==> src/rtl/encoder_4x2_seq.sv <==
// rtl/encoder_4x2_seq.sv - sequential multi-hot to binary encoder with valid/ready handshakes
//
// Accepts a request vector on the input handshake and latches it into a
// pending register. Then emits the binary index of every set bit, one code
// per output handshake. out_last flags the final pending bit. An all-zero
// vector is consumed without output and reported by a one-cycle zero_err pulse.
//
// Optional feature macro: ENCODER_ROUND_ROBIN_EN
//   defined   : round-robin selection. The search starts one past the last
//               served code, and that pointer persists across vectors.
//   undefined : fixed priority. The lowest set index wins and no pointer is built.
//
// Ports:
//   clk        in   rising-edge clock
//   rst        in   synchronous active-high reset
//   enable     in   low freezes all state and forces in_ready/out_valid to 0
//   in_req     in   [N] request vector, bit i requests code i
//   in_valid   in   in_req is valid
//   in_ready   out  block can accept a vector
//   out_code   out  [W] binary index of the bit being served
//   out_valid  out  out_code is valid
//   out_ready  in   consumer accepts out_code
//   out_last   out  current code is the final pending bit
//   zero_err   out  one-cycle pulse after an all-zero vector is accepted
module encoder_4x2_seq #(
   parameter int N = 4,
   parameter int W = 2
) (
   input  logic         clk,
   input  logic         rst,
   input  logic         enable,
   input  logic [N-1:0] in_req,
   input  logic         in_valid,
   output logic         in_ready,
   output logic [W-1:0] out_code,
   output logic         out_valid,
   input  logic         out_ready,
   output logic         out_last,
   output logic         zero_err
);

   typedef enum logic {
      IDLE  = 1'b0,
      SERVE = 1'b1
   } state_t;

   state_t       state;
   state_t       state_next;
   logic [N-1:0] pending;
   logic [N-1:0] pending_clr;
   logic [W-1:0] sel_code;
   logic [W-1:0] search_base;
   logic         last_bit;
   logic         req_zero;
   logic         in_fire;
   logic         out_fire;
   logic         zero_err_q;

   assign req_zero = (in_req == '0);
   assign in_fire  = in_valid & in_ready;
   assign out_fire = out_valid & out_ready;

   // Exactly one bit left when pending is non-zero and clearing its lowest
   // set bit leaves nothing.
   assign last_bit = (pending != '0) && ((pending & (pending - N'(1))) == '0);

   // Served bit removed from the pending set.
   assign pending_clr = pending & ~(N'(1) << sel_code);

`ifdef ENCODER_ROUND_ROBIN_EN
   // Last served code. The reset value N-1 makes the first search start at 0.
   // N is a power of two, so the W-bit wrap of ptr+1 is the mod-N wrap.
   logic [W-1:0] ptr;

   always_ff @(posedge clk) begin
      if (rst) begin
         ptr <= '1;
      end else if (out_fire) begin
         ptr <= sel_code;
      end
   end

   assign search_base = ptr + W'(1);
`else
   assign search_base = '0;
`endif

   // Scan all N positions starting at search_base and wrapping. The first set
   // bit found is the winner. With an empty pending set the code defaults to 0.
   always_comb begin
      logic [W-1:0] idx;
      logic         found;
      sel_code = '0;
      found    = 1'b0;
      idx      = '0;
      for (int i = 0; i < N; i++) begin
         idx = search_base + W'(i);
         if (!found && pending[idx]) begin
            sel_code = idx;
            found    = 1'b1;
         end
      end
   end

   // State register
   always_ff @(posedge clk) begin
      if (rst) begin
         state <= IDLE;
      end else if (enable) begin
         state <= state_next;
      end
   end

   // Next-state logic
   always_comb begin
      state_next = state;
      case (state)
         IDLE: begin
            if (in_fire && !req_zero) begin
               state_next = SERVE;
            end
         end
         SERVE: begin
            if (out_fire && last_bit) begin
               state_next = IDLE;
            end
         end
         default: state_next = IDLE;
      endcase
   end

   // Pending set. The input and output handshakes never fire in the same
   // cycle because in_ready and out_valid belong to different states.
   // Both fire terms already include enable, so the register holds while frozen.
   always_ff @(posedge clk) begin
      if (rst) begin
         pending <= '0;
      end else if (in_fire && !req_zero) begin
         pending <= in_req;
      end else if (out_fire) begin
         pending <= pending_clr;
      end
   end

   // A zero vector is reported on the cycle after it is accepted and for that
   // cycle only. The pulse is not held through a freeze.
   always_ff @(posedge clk) begin
      if (rst) begin
         zero_err_q <= 1'b0;
      end else begin
         zero_err_q <= in_fire & req_zero;
      end
   end

   // Output logic. out_code and out_last come only from registered state.
   // rst gates in_ready so nothing is accepted during the reset cycle.
   always_comb begin
      in_ready  = 1'b0;
      out_valid = 1'b0;
      case (state)
         IDLE:    in_ready  = enable & ~rst;
         SERVE:   out_valid = enable;
         default: ;
      endcase
      out_code = sel_code;
      out_last = last_bit;
      zero_err = zero_err_q;
   end

endmodule

==> config.mk <==
export PLATFORM = ihp-sg13g2
export DESIGN_NAME = encoder_4x2_seq
export DESIGN_NICKNAME = d
export VERILOG_FILES = /design/src/rtl/encoder_4x2_seq.sv
export SDC_FILE = /design/constraint.sdc
export NUM_CORES = 1
export LEC_CHECK = 0
export BUFFER_PORTS_ARGS = -buffer_cell sg13g2_buf_2
export CORE_AREA = 22 22 85 88
export CTS_CLUSTER_SIZE = 5
export DETAILED_ROUTE_END_ITERATION = 8
export DIE_AREA = 0 0 107 110
export HOLD_SLACK_MARGIN = 0.06
export SLEW_MARGIN = 20
export SYNTH_ARGS = -nofsm -noshare
export SYNTH_HDL_FRONTEND = slang
export SYNTH_SLANG_ARGS = --single-unit
==> constraint.sdc <==
create_clock -name clk -period 0.85 [get_ports clk]
set_input_delay 0.085 -clock clk [delete_from_list [all_inputs] [get_ports clk]]
set_output_delay 0.085 -clock clk [all_outputs]
set_load 0.05 [all_outputs]
# Word-level counts from Yosys, hierarchy flattened
# Cells that the tools add are included.
[word_totals]
reg_bits = 6
inputBits = 9
out_inout_bits = 6
[op_classes]
bitwise = 9
n_reduce_logical = 14
mux = 13
n_addsub = 1
shift = 1
[ops]
columns = ["cell", "n"]
rows = [
  ["4-bit AND", 2],
  ["4-bit logical NOT", 2],
  ["1-bit two-way mux", 8],
  ["4-bit two-way mux", 2],
  ["1-bit logical AND", 6],
  ["1-bit AND", 4],
  ["1-bit logical NOT", 4],
  ["2-bit two-way mux", 2],
  ["4-bit NOT", 1],
  ["4-bit nonzero test", 1],
  ["1-bit by 2-bit left shift with 4-bit output (first input constant)", 1],
  ["4-bit by 1-bit subtractor with 4-bit output (second input constant)", 1],
  ["1-bit NOT", 2],
  ["1-bit case mux with 2 select lines", 1],
  ["2-bit nonzero test", 1],
]

# Depth between registers and ports, before layout
# Gate-level depths: netlist of run 1.
[logic_depth]
word_depth = 15
ltp_mapped = 4

# Least setup slack after synthesis of run 1
# No wires, ideal clock.
[synth_path]
path_type = "reg2reg"
start = "register pending[0]"
end = "register state"
period_less_slack_ps = 1075
arrival_ps = 923
path_stages_with_launch = 4
n_path_buf = 0
t_required_ps = 698
setup_slack_ps = -225
cell_sequence = "dfrbpq_1 -> or2_1 -> o21ai_1 -> a22oi_1"
[synth_via]
elab_chain_cells = 7
word_cells_on_any_way = 8
[synth_rtl]
columns = ["item", "line", "rtl"]
rows = [
  ["from (decl)", "49", "logic [N-1:0] pending;"],
  ["from (signal assigned)", "139", "pending <= in_req;"],
  ["from (signal assigned)", "141", "pending <= pending_clr;"],
  ["4-bit by 1-bit subtractor with 4-bit output", "65", "assign last_bit = (pending != '0) && ((pending & (pending - N'(1))) == '0);"],
  ["4-bit AND", "65", ""],
  ["4-bit logical NOT", "65", ""],
  ["1-bit logical AND *", "65", ""],
  ["via out_last", "38", "output logic out_last,"],
  ["1-bit logical AND *", "124", "if (out_fire && last_bit) begin"],
  ["1-bit two-way mux *", "124", ""],
  ["1-bit case mux with 2 select lines *", "117", "case (state)"],
  ["to (signal assigned)", "110", "state <= state_next;"],
  ["to (decl)", "47", "state_t state;"],
]
# Mark *: on every way through the listed nets, which the timed path passes. The rest lies on a longest branch.
# A chain may end at the register's enable or synchronous reset.

# Final worst setup path of run 1
[layout_path]
start = "register pending[1]"
end = "output out_last"
[layout_via]
elab_chain_cells = 4
word_cells_on_any_way = 5
[layout_rtl]
columns = ["item", "line"]
rows = [
  ["4-bit by 1-bit subtractor with 4-bit output", "65"],
  ["4-bit AND", "65"],
  ["4-bit logical NOT", "65"],
  ["1-bit logical AND *", "65"],
  ["to (decl)", "38"],
]
# Every way passes the cells marked *; elsewhere a longest branch is shown, timed or not.

==> impl_metrics.csv, run 1 <==
group,metric,value,unit
run_status,status,"complete, no violations",
pwr,ir_drop,3.45,mV
sta,drv_fanout,0,
cts,cts_root_buffer,"buf_2",
global_routing,grt_pass1_vias,403,
worst_setup_path,cp.arrival,0.76,ns
floorplanning,taps,0,
cts,postCtsHoldBufs,0,
pwr,p_per_area,745,nW/um^2
sta,fmaxAchievable,1.18,GHz
worst_setup_path,end_kind,"primary output",
pwr,power.share.sequential,58.3,%
layout,drive_gt1_share,32.9,%
drt,drt-vias-per-instance,4.96,
drt,drt-total-wl,1610,um
sta,maxSlewHeadroom,92.9,%
yosys,synth_cells,46,
layout,nNetsFinal,86,
yosys,netlist_area,653,sq um
floorplanning,die_h,110,um
drt,vias,377,
drt,drtIter0Drc,28,
yosys,synth_seq_cells,6,
layout,diodes,0,
place,dp_hpwl,1300,um
floorplanning,die_w,107,um
job,drv_cap,0,
floorplanning,initial_core_util,16.2,%
drt,postRouteAntennaNets,0,
pwr,switching_share,22.6,%
place,place_area,824,sq um
global_routing,grt_pass1_wl,2460,um
worst_setup_path,worstSetupStartpointType,"flip-flop",
sta,setup_viol,0,
pwr,pwr-share-comb,19.3,%
cts,cts_buffers,3,
yosys,ys_warn_count,1,
cts,clkSinkCount,6,
pwr,p_switching,158,uW
floorplanning,core-area,4040,sq um
drt,drt-pass1-iter-count,3,
floorplanning,dieArea,11800,sq um
cts,clockBufferDepth,2,
sta,drv_slew,0,
worst_setup_path,crit_required,0.76,ns
sta,fin_hold_ws,0.0863,ns
cts,clock_latency,0.16,ns
cts,clkTransAtPathRegs,0.05,ns
layout,finalNonFillerCells,76,
layout,fillers,298,
global_routing,grt_max_degree,7,
sta,skew,0.0112,ns
global_routing,track_usage,2.09,%
global_routing,gr-total-overflow,0,
pwr,p_leak,0.196,uW
cts,cts_max_level,1,
floorplanning,num_rows,17,
pwr,power,697,uW
yosys,ys_seq_area_share,45.0,%
cts,cts_tree,"built",
yosys,yosysUniqueCellTypes,18,
sta,layout_min_cycle_time,0.845,ns
place,place_congestion,0.497,
sta,rsz0062_at_grt,"true",
global_routing,antenna_found_initial,0,
layout,fin_area,936,sq um
drt,drt-wirelength-per-cell,21.1,um
worst_setup_path,path_max_fanout,4,
place,pre_cts_ws,0.0594,ns
min_path,hp-class,"input pin to flip-flop",
sta,worst_pin_slew,0.178,ns
place,dp_cells,65,
layout,synthToLayoutAreaGrowth,43.3,%
pwr,clockPowerShare,22.3,%
floorplanning,ios,15,
pwr,intPower,539,uW
yosys,syn_avg_cell_area,14.2,sq um
sta,hold_violations,0,
sta,fin_crit_sh,99.4,%
place,port_buffers,14,
drt,drc,0,
worst_setup_path,worstSetupPathType,"flip-flop to primary output",
sta,setup_ws,0.00475,ns
## power by group through the flow
stage / clock network, uW / logic (uW) / registers, uW
after floorplan: 0 / 74.8 / 409
after detailed placement: 0 / 114 / 411
after global routing: 175 / 146 / 407
after global placement: 0 / 114 / 410
final: 156 / 135 / 407
after CTS: 162 / 129 / 405
## per-layer routing
layer | up-vias | wire length [um] | track usage (%)
Metal1 | 213 | - | -
Metal2 | 162 | 1030 | 5.76
Metal3 | 2 | 571 | 2.93
Metal4 | 0 | 7 | 0
Metal5 | - | 0 | 0
## state kept, by name, indices dropped and copies added, names as in the netlist
register / flops
pending: 4
state: 1
zero_err: 1
## path summary, 6_finish.rpt
path | from | end | slack (ns) | depth (start not counted)
worst max register to register | pending[1]$_SDFFE_PP0P_ | state$_SDFFE_PP0P_ | 0.06 | 5
worst max-delay path | pending[1]$_SDFFE_PP0P_ | out_last | 0.005 | 3
worst min-delay path | in_valid | zero_err$_SDFF_PP0_ | 0.09 | 3
worst min register to register | state$_SDFFE_PP0P_ | state$_SDFFE_PP0P_ | 0.32 | 2
## area by class of cell
class | count | area (sq um) | area share, %
Multi-Input combinational cell | 38 | 356 | 38.0
Tie cell | 6 | 43.5 | 4.65
Inverter | 1 | 5.44 | 0.581
Clock buffer | 4 | 34.5 | 3.68
Timing Repair Buffer | 21 | 194 | 20.7
Sequential cell | 6 | 303 | 32.4
## layout by cell type, fill, tap and decap left out
| cell type | n |
|---|---|
| buf_4 | 3 |
| a22oi_1 | 1 |
| buf_2 | 14 |
| and2_1 | 2 |
| or4_1 | 1 |
| dfrbpq_2 | 5 |
| nand2b_2 | 2 |
| nand4_1 | 1 |
| nor2b_1 | 4 |
| dfrbpq_1 | 1 |
| a21oi_1 | 3 |
| nor2_2 | 1 |
| nand2b_1 | 1 |
| nor2_1 | 5 |
| nand2_1 | 6 |
| or2_1 | 1 |
| nand3_1 | 2 |
| tiehi | 6 |
| o21ai_1 | 6 |
| xnor2_1 | 1 |
| nand3b_1 | 1 |
| inv_1 | 1 |
| buf_1 | 8 |
## cells in the mapped netlist
cell type,instances,share of area [%]
dfrbpq_1,6,45
or2_1,1,1.4
nor2_1,6,6.7
o21ai_1,6,8.3
nand2b_1,2,2.8
nand2b_2,1,2.2
xnor2_1,1,2.2
and2_1,2,2.8
inv_1,1,0.83
nand4_1,1,1.7
nand3b_1,1,1.9
nand3_1,2,2.8
tiehi,1,1.1
or4_1,1,2.2
nand2_1,6,6.7
a22oi_1,1,1.7
a21oi_1,3,4.2
nor2b_1,4,5.6
## worst max-delay path, stage by stage, from the launching register on
cell and delay (ns):
dfrbpq_2 0.19, or2_1 0.13, o21ai_1 0.13, buf_4 0.17
## metrics by stage
stage | setup TNS (ns) | utilization [%]
finish | 0 | 23.2
CTS | -0.00140 | 22.5
floorplan | -0.194 | -
global placement | 0 | 20.4
global route | -0.0957 | 23.2
detailed placement | 0 | 20.4
## cells by family after synthesis
kind of cell           Yosys count  share of synthesized area, %
AO/OA/AOI/OAI                   10                          14.2
XOR/XNOR                         1                          2.22
buffers and inverters            1                         0.833
flip-flops                       6                          45.0
other                            1                          1.11
AND/OR/NAND/NOR                 27                          36.7
## what timing repair did
action,CTS,global route
pin swaps,2,6
gates cloned,0,0
gates resized for setup,3,4
setup endpoints to repair,1,8
setup buffers,6,1
Note: power is estimated with default switching activity, not from simulation.
==> inputs of run 2 (changes only) <==
Clock period 0.85 ns to 0.9 ns, I/O delays scaled along.
==> run 2 against run 1 <==
Combinational power down 9.6%. Power down 6.3%. Die area unchanged. Global-route usage down 0.072 points. Count of clock-buffer cells in the layout unchanged. Final cell count unchanged. Design area down 1.4%. Worst setup slack better by 0.040 ns. Highest routed layer unchanged.
==> impl_metrics.csv, run 2 (synthesis gave the netlist of run 1 again) <==
group,metric,value,unit
drt,dr_wl_metal3,578,um
drt,route.metal4.wl,7,um
global_routing,grt_pass1_wl,2350,um
drt,wl_metal2,1020,um
pwr,power.share.sequential,58.6,%
sta,rsz0062_at_grt,"true",
worst_setup_path,worstSetupPathType,"flip-flop to primary output",
worst_setup_path,critPathLaunch,"pending[0]$_SDFFE_PP0P_",
worst_setup_path,crit_buf_inv,1,
place,place_congestion,0.497,
worst_setup_path,cp.arrival,0.77,ns
job,drv_cap,0,
floorplanning,dieArea,11800,sq um
sta,worst_pin_slew,0.171,ns
sta,setup_ws,0.0448,ns
worst_setup_path,r2r_cells,5,
drt,drt-vias-per-instance,5.00,
cts,cts_max_level,1,
cts,cts_tree,"built",
layout,largest_register_ffs,4,
cts,postCtsHoldBufs,0,
min_path,min_path_cells,3,
worst_setup_path,cp_top_family,"flip-flops",
worst_setup_path,timing.rr.end,"state$_SDFFE_PP0P_",
worst_setup_path,end_kind,"primary output",
floorplanning,initial_core_util,16.2,%
floorplanning,ios,15,
global_routing,gr-total-overflow,0,
drt,drc,0,
pwr,p_switching,149,uW
worst_setup_path,reg2reg_from,"pending[0]$_SDFFE_PP0P_",
global_routing,antenna_found_initial,0,
layout,layout_common_cells,"16 x buf_2, 8 x buf_1, 6 x o21ai_1, 6 x nand2_1, 6 x tiehi",
worst_setup_path,path_max_fanout,5,
cts,cts_root_buffer,"buf_2",
sta,tns,0,ns
pwr,p_leak,0.196,uW
place,port_buffers,14,
sta,maxSlewHeadroom,93.2,%
global_routing,grt_pass1_vias,384,
global_routing,track_usage,2.02,%
layout,diodes,0,
worst_setup_path,r2r_slack,0.10,ns
pwr,clockPowerShare,22.6,%
sta,skew,0.0118,ns
worst_setup_path,worstSetupStartpointType,"flip-flop",
drt,drt-pass1-iter-count,3,
worst_setup_path,cp_slowest_cell,"dfrbpq_2",
layout,fillers,301,
worst_setup_path,crit_required,0.81,ns
drt,drt-total-wl,1600,um
worst_setup_path,endpoint,"out_last",
sta,drv_slew,0,
pwr,intPower,504,uW
sta,fmaxAchievable,1.17,GHz
drt,routed.top_layer,"Metal4",
layout,drive_gt1_share,31.6,%
drt,drtIter0Drc,26,
worst_setup_path,crit_chain,"or2_1 > o21ai_1 > buf_4",
pwr,switching_share,22.8,%
drt,drt-wirelength-per-cell,21.1,um
min_path,hp-class,"input pin to flip-flop",
pwr,pwr-share-comb,18.7,%
cts,clock_latency,0.16,ns
layout,layout_commonest_cell,"buf_2",
cts,clkTransAtPathRegs,0.05,ns
cts,clkSinkCount,6,
floorplanning,num_rows,17,
sta,setup_viol,0,
drt,postRouteAntennaNets,0,
sta,fin_crit_sh,95.0,%
global_routing,grt_max_degree,8,
worst_setup_path,cp.depth,3,
layout,final_util,22.9,%
floorplanning,die_w,107,um
layout,top_register,"pending",
floorplanning,taps,0,
sta,drv_fanout,0,
layout,synthToLayoutAreaGrowth,41.4,%
pwr,ir_drop,3.27,mV
place,pre_cts_ws,0.107,ns
worst_setup_path,critPathMaxStageDelay,0.20,ns
drt,vias,380,
place,dp_hpwl,1300,um
layout,nNetsFinal,86,
sta,hold_violations,0,
floorplanning,die_h,110,um
sta,layout_min_cycle_time,0.855,ns
pwr,p_per_area,708,nW/um^2
cts,cts_buffers,3,
cts,clockBufferDepth,2,
floorplanning,core-area,4040,sq um
run_status,status,"complete, no violations",
run 2: cell types whose count changed in the layout (fill, tap and decap cells not counted):
cell      delta
buf_2        +2
buf_4        -2
dfrbpq_1     +1
dfrbpq_2     -1
run 2: area by class of cell:
cell class              count  area, sq um  area share [%]
clock buffers               4         34.5            3.73
repair buffers             21          183            19.8
flip-flops and latches      6          301            32.6
tie cells                   6         43.5            4.72
inverters                   1         5.44           0.589
multi-input cells          38          356            38.5
run 2: power groups by stage:
stage                     Combinational [uW]  Clock [uW]  Sequential (uW)
after floorplan                         70.7           0              386
after global placement                   108           0              387
after detailed placement                 108           0              388
after CTS                                114         153              383
after global routing                     132         165              384
final                                    122         148              383
run 2: worst min path at each step:
stage                  start                 endpoint  slack [ns]
detailed placement       rst  pending[0]$_SDFFE_PP0P_        0.26
CTS                 in_valid      zero_err$_SDFF_PP0_        0.09
finish              in_valid      zero_err$_SDFF_PP0_        0.09
global route             rst  pending[3]$_SDFFE_PP0P_        0.08
floorplan                rst  pending[0]$_SDFFE_PP0P_        0.14
global placement         rst  pending[0]$_SDFFE_PP0P_        0.25
run 2: worst reg2reg max path: cells and delay by family, from the launching register on:
kind                   cells  stage delay [ns]
AO/OA/AOI/OAI              2             0.20
flip-flops                 1             0.20
buffers and inverters      2             0.17
AND/OR/NAND/NOR            1             0.13
run 2: through the flow:
stage	instance area [sq um]	hold WS (ns)	instances	total power [uW]
after global routing	924	0.0843	76	682
after global placement	824	0.246	65	495
after floorplan	697	0.143	51	457
after detailed placement	824	0.256	65	496
final	924	0.0905	76	654
after CTS	871	0.0897	70	650
run 2: metal layers:
metal   track usage, %  up-vias
Metal3            2.87        2
Metal4               0        0
Metal1               -      213
Metal5               0        -
Metal2            5.51      165
run 2: repair_timing:
item	CTS	global route
setup buffers	1	6
endpoints found under the setup margin	1	2
resized for setup	1	3
pin swaps	1	2
cloned	0	0
==> inputs of run 3 (changes only) <==
Settings changed: CORE_AREA 22 22 85 88 to 18 18 81 84, CTS_CLUSTER_SIZE 5 to 4, DIE_AREA 0 0 107 110 to 0 0 99 102.
==> run 3 against run 2 <==
Final cell count up 2.6%. Die area decreased by 14%. Worst setup slack got worse by 0.017 ns. Clock power hardly changed. Largest power group unchanged. Sequential cell count is the same. Global-route usage grew 0.36 points. Power increased by 0.78%. Via count is 0.53% lower. Routed wire length fell by 1.6%. Clock skew rose by 0.0030 ns.
==> impl_metrics.csv, run 3 (synthesis gave the netlist of run 1 again) <==
group,metric,value,unit
run_status,status,"complete, no violations",
sta,fin_hold_ws,0.0900,ns
sta,rsz0062_at_grt,"true",
layout,diodes,0,
cts,clock_latency,0.15,ns
global_routing,antenna_found_initial,0,
floorplanning,ios,15,
worst_setup_path,worstSetupPathType,"flip-flop to primary output",
worst_setup_path,worstSetupStartpointType,"flip-flop",
pwr,p_per_area,685,nW/um^2
min_path,min_path_cells,3,
cts,cts_root_buffer,"buf_2",
layout,top_register,"pending",
job,drv_cap,0,
sta,fmaxAchievable,1.15,GHz
floorplanning,dieArea,10100,sq um
worst_setup_path,timing.rr.end,"pending[0]$_SDFFE_PP0P_",
cts,cts_buffers,3,
sta,worst_pin_slew,0.174,ns
place,place_area,824,sq um
cts,postCtsHoldBufs,0,
floorplanning,core-area,4010,sq um
pwr,p_leak,0.192,uW
layout,synthToLayoutAreaGrowth,47.2,%
drt,drt-vias-per-instance,4.85,
sta,setup_ws,0.0277,ns
worst_setup_path,cp_slowest_cell,"dfrbpq_2",
drt,postRouteAntennaNets,0,
drt,drt-wirelength-per-cell,20.2,um
min_path,hp-class,"input pin to flip-flop",
floorplanning,taps,0,
global_routing,grt_pass1_vias,379,
worst_setup_path,path_max_fanout,4,
worst_setup_path,critPathMaxStageDelay,0.21,ns
place,dp_hpwl,1250,um
worst_setup_path,r2r_slack,0.08,ns
layout,nNetsFinal,88,
sta,fin_crit_sh,96.9,%
drt,drc,0,
layout,fillers,297,
floorplanning,die_h,102,um
place,pre_cts_ws,0.0875,ns
layout,drive_gt1_share,34.6,%
floorplanning,num_rows,17,
sta,tns,0,ns
floorplanning,initial_core_util,16.3,%
sta,drv_fanout,0,
drt,drt-total-wl,1580,um
pwr,ir_drop,2.57,mV
sta,hold_violations,0,
place,port_buffers,14,
layout,fin_area,962,sq um
worst_setup_path,cp.arrival,0.78,ns
worst_setup_path,reg2reg_from,"state$_SDFFE_PP0P_",
layout,largest_register_ffs,4,
drt,drt-pass1-iter-count,3,
sta,drv_slew,0,
cts,clkTransAtPathRegs,0.05,ns
worst_setup_path,crit_required,0.81,ns
cts,cts_max_level,1,
worst_setup_path,r2r_cells,4,
drt,vias,378,
layout,layout_common_cells,"15 x buf_2, 10 x buf_1, 6 x o21ai_1, 6 x nand2_1, 6 x tiehi",
global_routing,gr-total-overflow,0,
cts,clockBufferDepth,2,
floorplanning,die_w,99,um
worst_setup_path,crit_buf_inv,1,
min_path,holdPathEnd,"zero_err$_SDFF_PP0_",
cts,clkSinkCount,6,
global_routing,grt_pass1_wl,2470,um
sta,layout_min_cycle_time,0.872,ns
drt,drtIter0Drc,23,
worst_setup_path,crit_chain,"xnor2_1 > o21ai_1 > buf_4",
layout,layout_commonest_cell,"buf_2",
place,place_congestion,0.507,
sta,skew,0.0148,ns
sta,setup_viol,0,
global_routing,track_usage,2.38,%
cts,cts_tree,"built",
worst_setup_path,end_kind,"primary output",
sta,maxSlewHeadroom,93.1,%
worst_setup_path,cp_top_family,"flip-flops",
min_path,hp-start,"in_valid",
global_routing,grt_max_degree,8,
[run 3: changes by cell type in the layout (fill, tap and decap cells not counted)]
cell | previous run | this run
buf_2 | 16 | 15
nand2b_1 | 1 | 2
nor2_2 | 1 | 3
buf_1 | 8 | 10
nor2b_1 | 4 | 2
nor2_1 | 5 | 3
nand2b_2 | 2 | 1
nor2b_2 | 0 | 2
buf_8 | 0 | 1
[run 3: per-stage QoR]
| step | utilization (%) | total power [uW] | cells |
|---|---|---|---|
| floorplan | - | 457 | 51 |
| global placement | 20.5 | 494 | 65 |
| detailed placement | 20.5 | 496 | 65 |
| CTS | 21.9 | 651 | 71 |
| global route | 24.0 | 696 | 78 |
| finish | 24.0 | 659 | 78 |
[run 3: area by class of cell]
| type | count | area, sq um | share of cell area (%) |
|---|---|---|---|
| clock buffer | 4 | 34.5 | 3.58 |
| inverter | 1 | 5.44 | 0.566 |
| multi-input combinational | 38 | 365 | 37.9 |
| sequential | 6 | 301 | 31.3 |
| tie | 6 | 43.5 | 4.53 |
| timing repair buffer | 23 | 212 | 22.1 |
[run 3: what timing repair did]
item,in CTS,in global routing
pin swaps,2,1
setup endpoints to repair,1,2
gates resized for setup,1,8
setup buffers,2,7
[run 3: worst reg2reg max path, stage delays in order, from the launching register on]
cell,delay [ns]
dfrbpq_1,0.19
nand2b_1,0.13
nand3b_1,0.21
nand3_1,0.09
a21oi_1,0.07
[run 3: how the worst max path moves through the flow]
stage,startpoint,end,slack [ns],cells after the start
floorplan,pending[0]$_SDFFE_PP0P_,state$_SDFFE_PP0P_,-0.14,3
global placement,in_req[2],pending[3]$_SDFFE_PP0P_,0.12,5
detailed placement,state$_SDFFE_PP0P_,pending[3]$_SDFFE_PP0P_,0.09,4
CTS,pending[0]$_SDFFE_PP0P_,out_last,0.003,3
global route,pending[1]$_SDFFE_PP0P_,out_last,-0.03,4
finish,pending[3]$_SDFFE_PP0P_,out_last,0.03,3
[run 3: layer usage]
metal   wire length, um  part of all wire (%)  global-route usage [%]
Metal4               14                  0.89                       0
Metal5                0                     0                       0
Metal3              567                    36                    3.05
Metal2              994                    63                    6.86
[run 3: power by group]
group          switching [uW]  internal, uW
Clock                    67.9          78.0
Sequential               7.77           377
Combinational            73.8          54.5
